==> src/rtl/alu_rs_pkg.sv <==
// Shared widths and the reservation-station entry layout for the ALU issue scheduler.
package alu_rs_pkg;

    localparam int ROB_IDX_W           = 4;
    localparam int DATA_W              = 32;
    localparam int OP_W                = 6;
    localparam int DEFAULT_NUM_ENTRIES = 4;
    localparam int STALL_CNT_W         = 32;

    typedef struct packed {
        logic                 valid;
        logic [OP_W-1:0]      op;
        logic                 a_rdy;
        logic [ROB_IDX_W-1:0] a_tag;
        logic [DATA_W-1:0]    a_val;
        logic                 b_rdy;
        logic [ROB_IDX_W-1:0] b_tag;
        logic [DATA_W-1:0]    b_val;
        logic [DATA_W-1:0]    imm;
        logic [DATA_W-1:0]    pc;
        logic [ROB_IDX_W-1:0] dest;
    } alu_rs_entry_t;

endpackage

==> src/rtl/rr_picker.sv <==
// Round-robin priority picker: grants the first requester at or after ptr, wrapping around.
module rr_picker #(
    parameter int N     = 4,
    parameter int IDX_W = $clog2(N)
) (
    input  logic [N-1:0]     req,
    input  logic [IDX_W-1:0] ptr,
    output logic [N-1:0]     grant,
    output logic [IDX_W-1:0] grant_idx,
    output logic             any
);

    logic [IDX_W-1:0] idx;
    logic             found;

    // NOTE: every variable written here gets a default first, so no path can infer a latch.
    always_comb begin
        grant     = '0;
        grant_idx = '0;
        found     = 1'b0;
        idx       = '0;
        for (int i = 0; i < N; i++) begin
            idx = ptr + IDX_W'(i);
            if (!found && req[idx]) begin
                found       = 1'b1;
                grant_idx   = idx;
                grant[idx]  = 1'b1;
            end
        end
    end

    assign any = |req;

endmodule

==> src/rtl/alu_rs_issue_scheduler.sv <==
// Integer ALU reservation station: dispatch into free entries, CDB wakeup, round-robin issue.
// Optional: define ALU_RS_STALL_CNT_EN to add saturating issue/dispatch stall counters.
module alu_rs_issue_scheduler
    import alu_rs_pkg::*;
#(
    parameter int NUM_ENTRIES = DEFAULT_NUM_ENTRIES
) (
    input  logic                 clk,
    input  logic                 rst_n,
    input  logic                 flush,
    input  logic                 disp_valid,
    output logic                 disp_ready,
    input  logic [OP_W-1:0]      disp_op,
    input  logic                 disp_a_rdy,
    input  logic                 disp_b_rdy,
    input  logic [ROB_IDX_W-1:0] disp_a_tag,
    input  logic [ROB_IDX_W-1:0] disp_b_tag,
    input  logic [DATA_W-1:0]    disp_a_data,
    input  logic [DATA_W-1:0]    disp_b_data,
    input  logic [DATA_W-1:0]    disp_imm,
    input  logic [DATA_W-1:0]    disp_pc,
    input  logic [ROB_IDX_W-1:0] disp_dest_rob,
    input  logic                 cdb_valid,
    input  logic [ROB_IDX_W-1:0] cdb_rob_index,
    input  logic [DATA_W-1:0]    cdb_data,
    output logic                 iss_valid,
    input  logic                 iss_ready,
    output logic [OP_W-1:0]      iss_op,
    output logic [DATA_W-1:0]    iss_a,
    output logic [DATA_W-1:0]    iss_b,
    output logic [DATA_W-1:0]    iss_imm,
    output logic [DATA_W-1:0]    iss_pc,
    output logic [ROB_IDX_W-1:0] iss_dest_rob
`ifdef ALU_RS_STALL_CNT_EN
    ,
    output logic [STALL_CNT_W-1:0] stall_iss_cnt,
    output logic [STALL_CNT_W-1:0] stall_disp_cnt
`endif
);

    localparam int IDX_W = $clog2(NUM_ENTRIES);

    alu_rs_entry_t          entries_q [NUM_ENTRIES];
    alu_rs_entry_t          entries_d [NUM_ENTRIES];
    logic [IDX_W-1:0]       rr_ptr_q, rr_ptr_d;
    logic [NUM_ENTRIES-1:0] eligible;
    logic [NUM_ENTRIES-1:0] grant;
    logic [IDX_W-1:0]       sel_idx;
    logic [IDX_W-1:0]       free_idx;
    logic [IDX_W-1:0]       out_idx;
    logic                   any_eligible;
    logic                   issue_fire;
    logic                   disp_fire;
    alu_rs_entry_t          disp_entry;

    // Free-slot search and eligibility look only at registered state.
    always_comb begin
        eligible   = '0;
        free_idx   = '0;
        disp_ready = 1'b0;
        for (int i = NUM_ENTRIES - 1; i >= 0; i--) begin
            eligible[i] = entries_q[i].valid && entries_q[i].a_rdy && entries_q[i].b_rdy;
            if (!entries_q[i].valid) begin
                free_idx   = IDX_W'(i);
                disp_ready = 1'b1;
            end
        end
    end

    rr_picker #(
        .N     (NUM_ENTRIES),
        .IDX_W (IDX_W)
    ) u_picker (
        .req       (eligible),
        .ptr       (rr_ptr_q),
        .grant     (grant),
        .grant_idx (sel_idx),
        .any       (any_eligible)
    );

    assign issue_fire = any_eligible && iss_ready;
    assign disp_fire  = disp_valid && disp_ready;

    // A not-ready operand whose producer broadcasts this very cycle is captured ready.
    always_comb begin
        disp_entry       = '0;
        disp_entry.valid = 1'b1;
        disp_entry.op    = disp_op;
        disp_entry.a_rdy = disp_a_rdy || (cdb_valid && cdb_rob_index == disp_a_tag);
        disp_entry.a_tag = disp_a_tag;
        disp_entry.a_val = disp_a_rdy ? disp_a_data : cdb_data;
        disp_entry.b_rdy = disp_b_rdy || (cdb_valid && cdb_rob_index == disp_b_tag);
        disp_entry.b_tag = disp_b_tag;
        disp_entry.b_val = disp_b_rdy ? disp_b_data : cdb_data;
        disp_entry.imm   = disp_imm;
        disp_entry.pc    = disp_pc;
        disp_entry.dest  = disp_dest_rob;
    end

    always_comb begin
        entries_d = entries_q;
        rr_ptr_d  = rr_ptr_q;
        for (int i = 0; i < NUM_ENTRIES; i++) begin
            if (entries_q[i].valid && cdb_valid) begin
                if (!entries_q[i].a_rdy && entries_q[i].a_tag == cdb_rob_index) begin
                    entries_d[i].a_rdy = 1'b1;
                    entries_d[i].a_val = cdb_data;
                end
                if (!entries_q[i].b_rdy && entries_q[i].b_tag == cdb_rob_index) begin
                    entries_d[i].b_rdy = 1'b1;
                    entries_d[i].b_val = cdb_data;
                end
            end
            if (issue_fire && grant[i]) begin
                entries_d[i].valid = 1'b0;
            end
        end
        if (issue_fire) begin
            rr_ptr_d = sel_idx + IDX_W'(1);
        end
        // The free slot comes from current state, so it never collides with the issuing entry.
        if (disp_fire) begin
            entries_d[free_idx] = disp_entry;
        end
        if (flush) begin
            for (int i = 0; i < NUM_ENTRIES; i++) begin
                entries_d[i].valid = 1'b0;
            end
            rr_ptr_d = rr_ptr_q;
        end
    end

    // NOTE: the entry array is reset in full, not just the valid bits, so iss_* read zero after reset.
    always_ff @(posedge clk) begin
        if (!rst_n) begin
            for (int i = 0; i < NUM_ENTRIES; i++) begin
                entries_q[i] <= '0;
            end
            rr_ptr_q <= '0;
        end else begin
            entries_q <= entries_d;
            rr_ptr_q  <= rr_ptr_d;
        end
    end

    assign out_idx      = any_eligible ? sel_idx : rr_ptr_q;
    assign iss_valid    = any_eligible;
    assign iss_op       = entries_q[out_idx].op;
    assign iss_a        = entries_q[out_idx].a_val;
    assign iss_b        = entries_q[out_idx].b_val;
    assign iss_imm      = entries_q[out_idx].imm;
    assign iss_pc       = entries_q[out_idx].pc;
    assign iss_dest_rob = entries_q[out_idx].dest;

`ifdef ALU_RS_STALL_CNT_EN
    logic [STALL_CNT_W-1:0] stall_iss_cnt_q, stall_iss_cnt_d;
    logic [STALL_CNT_W-1:0] stall_disp_cnt_q, stall_disp_cnt_d;

    always_comb begin
        stall_iss_cnt_d  = stall_iss_cnt_q;
        stall_disp_cnt_d = stall_disp_cnt_q;
        if (iss_valid && !iss_ready && stall_iss_cnt_q != '1) begin
            stall_iss_cnt_d = stall_iss_cnt_q + STALL_CNT_W'(1);
        end
        if (disp_valid && !disp_ready && stall_disp_cnt_q != '1) begin
            stall_disp_cnt_d = stall_disp_cnt_q + STALL_CNT_W'(1);
        end
    end

    always_ff @(posedge clk) begin
        if (!rst_n) begin
            stall_iss_cnt_q  <= '0;
            stall_disp_cnt_q <= '0;
        end else begin
            stall_iss_cnt_q  <= stall_iss_cnt_d;
            stall_disp_cnt_q <= stall_disp_cnt_d;
        end
    end

    assign stall_iss_cnt  = stall_iss_cnt_q;
    assign stall_disp_cnt = stall_disp_cnt_q;
`endif

endmodule

==> config.mk <==
export PLATFORM = asap7
export DESIGN_NAME = alu_rs_issue_scheduler
export DESIGN_NICKNAME = d
export VERILOG_FILES = /design/src/rtl/alu_rs_pkg.sv /design/src/rtl/rr_picker.sv /design/src/rtl/alu_rs_issue_scheduler.sv
export SDC_FILE = /design/constraint.sdc
export NUM_CORES = 2
export LEC_CHECK = 0
export ABC_AREA = 1
export BUFFER_PORTS_ARGS = -buffer_cell BUFx2_ASAP7_75t_R
export CORE_ASPECT_RATIO = 0.75
export CORE_MARGIN = 1
export CORE_UTILIZATION = 50
export CORNER = BC
export CTS_CLUSTER_SIZE = 8
export DETAILED_ROUTE_END_ITERATION = 12
export PLACE_DENSITY_LB_ADDON = 0.25
export SKIP_CTS_REPAIR_TIMING = 1
export SLEW_MARGIN = 10
export SYNTH_ARGS = -nofsm -noshare
export SYNTH_HDL_FRONTEND = slang
export SYNTH_HIERARCHICAL = 1
export SYNTH_MINIMUM_KEEP_SIZE = 0
export SYNTH_SLANG_ARGS = --single-unit
==> constraint.sdc <==
# times in ps, capacitances in fF
create_clock -name clk -period 900 [get_ports clk]
set_clock_uncertainty 20 [all_clocks]
set_input_delay 90 -clock clk [delete_from_list [all_inputs] [get_ports clk]]
set_output_delay 90 -clock clk [all_outputs]
set_load 5 [all_outputs]
==> qor.txt <==
Synth Cell Area - 501 um^2
Final period util - 0.834
Clk root buf - BUFx8
R2R depth - 6
Final setup violation count - 0
M2 Resource Use GR - 0.332
Clock sinks - 598
Synth cell types - 31
Total Wirelength - 12.1 mm
Post-layout min period - 750 ps
Via count - 35900
Final Net Count - 4390
CTS tree - done
Fillers - 5213
Mapped Cells - 4093
DRT iter0 DRCs - 683
Post-synthesis sequential area ratio - 0.348
Fin. Hold Viols - 0
First-pass GRT wire length - 18.3 mm
Hold endpoint - entries_q[330]$_SDFFE_PN0P_
WP buf/inv - 5
Main combinational cell family by area after synthesis - compound AO/OA/AOI/OAI gates
Worst skew pair latency - 82 ps
Initial core utilization - 0.503
Hold Path Class - reg -> reg
Critical Path End Type - output port
Worst Hold Launch - entries_q[330]$_SDFFE_PN0P_
CTS H-Tree Depth - 3
Worst EP required - 790 ps
Pin count of the biggest net entering global routing - 147
Max transition margin - 0.0372
Max Fanout on Critical Path - 66
Remaining antenna violation count - 0
Routed len/inst - 2.72 um
Boundary pin count - 330
Total gr overflow - 0
Area leader, netlist - DFFHQNx1
Share of cells above drive strength 1 - 0.181
M3 Resource Use GR - 0.233
Crit Path Class - reg -> out
Die area - 1130 um^2
Chip height - 29.4 um
Max-Cap Viols - 0
DR vias/cell - 8.04
Worst path max stage delay - 69 ps
Top post-synthesis cells by area - DFFHQNx1 (35%), AOI21x1 (20%), AO21x1 (12%)
Row Count - 101
Compound-Gate Fraction of Synth Area - 0.364
R2R setup slack - 491 ps
Syn_nets - 4283
Worst slew pin tran - 308 ps
DRC Markers - 0
Syn-to-layout area delta - 7.20%
Adder and majority gate portion of the synthesized area - 0
WHS Path Cells - 1
Final Slew Violations - 0
Core ar. - 995 um^2
Worst R2R End - entries_q[572]$_SDFF_PN0_
Outcome - completed
Fin Hold WS - 14.9 ps
Antenna Cells - 0
Drt pass-1 iters - 4
Setup TNS - 0 ps
Slowest cell on crit path - BUFx3
Worst-path cell chain - INVx1, INVx3, NAND2x1, NAND2x1, NOR2x1, AOI21x1, NOR3x1, AOI21x1, NAND2x1, OA21x2, BUFx6f, BUFx3, AND2x2, OAI22x1, BUFx2
R2r startpoint - entries_q[595]$_SDFF_PP0_
Total Routing Usage GR - 0.127
Synthesized flop and latch total - 598
M4 Usage GRT - 0.0298
Synthesized-area fraction occupied by and/or/nand/nor cells - 0.179
Worst VDD drop - 0.00283 V
RSZ-0062 raised after global routing - false
Crit path max-delay family - buffers and inverters
Top cell type's share of synthesized area - 0.348
PortBufs - 329
Static Leak - 330 nW
Nature of the critical path startpoint - register
Clock transition at path regs - 8 ps
HPWL after DPL - 7.16 mm
Final GP Congestion - 0.557
Synth warn - 33
Vias in the first global route - 32400
Grt peak-use layer - M2
CTS Buf Count - 84
Clock buffer depth - 3
F_max - 1330 MHz
Chip width - 38.6 um
WP data arrival - 640 ps
Power per Cell Area - 5090 nW/um^2
Most used cell, CP - NAND2x1
Avg Synthesized Cell Area - 0.122 um^2
Xor and xnor area share after synthesis - 0.0125
==> worst register-to-register path, stage by stage (launching register included) <==
cell and delay (ps):
DFFHQNx1 58, AND2x2 57, INVx5 71, BUFx3 101, NOR2x1 59, AOI21x1 16
AOI21x1 11
==> layout by cell type (no fill, tap or decap), types with 3 or more instances in the layout <==
master,netlist,layout
AND2x2,225,225
AO21x1,673,673
AOI21x1,860,860
BUFx16f,0,79
BUFx2,279,329
BUFx3,28,38
BUFx6f,35,9
BUFx8,1,9
CKINVDCx20,0,4
DFFHQNx1,598,598
INVx1,393,389
INVx2,5,4
INVx3,4,4
INVx5,0,3
NAND2x1,307,307
NAND3x1,14,14
NOR2x1,427,427
NOR2x2,3,3
NOR3x1,13,13
OA21x2,5,5
OAI21x1,18,18
OAI22x1,138,138
XNOR2x2,5,5
XOR2x2,33,33
==> registers in the layout, indices dropped and copies added (netlist names) <==
register   cells
entries_q    596
rr_ptr_q       2
==> worst max-delay path by stage <==
stage,startpoint,end,slack [ps],depth (start not counted)
final,rr_ptr_q[0]$_SDFFE_PN0P_,iss_a[20],150,15
after global routing,rr_ptr_q[0]$_SDFFE_PN0P_,iss_a[21],135,15
after CTS,rr_ptr_q[0]$_SDFFE_PN0P_,iss_imm[5],157,16
after detailed placement,rr_ptr_q[0]$_SDFFE_PN0P_,iss_imm[5],251,16
after global placement,rr_ptr_q[0]$_SDFFE_PN0P_,iss_imm[6],260,16
after floorplan,rr_ptr_q[0]$_SDFFE_PN0P_,iss_imm[0],473,16
==> through the flow <==
stage	total power [W]	utilization	cells	worst slack [ps]	instance area [um^2]
final	0.00273	0.540	4459	150	537
after floorplan	0.00137	-	4093	473	501
after global placement	0.00143	0.509	4363	260	507
after CTS	0.00274	0.539	4456	157	536
after detailed placement	0.00143	0.509	4364	251	507
after global routing	0.00279	0.540	4459	135	537
==> logic make-up after synthesis <==
| kind of cell | Yosys count |
|---|---|
| AO/OA/AOI/OAI | 1697 |
| AND/OR/NAND/NOR | 998 |
| buffers and inverters | 761 |
| flip-flops | 598 |
| XOR/XNOR | 39 |
==> per-layer routing <==
| layer | routed length (um) | up-vias |
|---|---|---|
| M7 | 0 | - |
| M6 | 4 | 0 |
| M5 | 444 | 8 |
| M4 | 1290 | 378 |
| M3 | 5380 | 2201 |
| M2 | 5000 | 19700 |
| M1 | - | 13600 |
==> layout make-up <==
class                      count  area (um^2)  area share
clock buffer                  85         25.7      0.0479
sequential                   598          174       0.325
tap                          253         7.38      0.0137
multi-input combinational   2734          278       0.518
timing repair buffer         380         29.9      0.0557
inverter                     402         18.0      0.0336
clock inverter                 7         3.18     0.00592
==> report_power, final <==
group / switching, W / leakage [nW] / internal [W]
clock: 0.000489 / 27.9 / 0.000835
combinational: 0.000210 / 204 / 0.000132
sequential: 0.0000192 / 98.0 / 0.00105
total: 0.000719 / 330 / 0.00201
==> Yosys cell counts <==
cell type,instances
OR2x4,1
BUFx8,1
BUFx3,28
OAI21x1,18
INVx3,4
XNOR2x2,5
OAI22x1,138
OA211x2,1
AOI21x1,860
NAND3x1,14
AO21x1,673
BUFx12f,3
XOR2x2,33
NAND2x1,307
NAND2x2,2
AND3x4,2
OR4x1,2
AND2x2,225
AOI22x1,2
BUFx4f,13
XOR2x1,1
NOR3x1,13
NOR2x1,427
DFFHQNx1,598
OA21x2,5
BUFx2,279
NOR2x2,3
AND3x1,2
BUFx6f,35
INVx2,5
INVx1,393
Power figures use the tool's default switching activity.
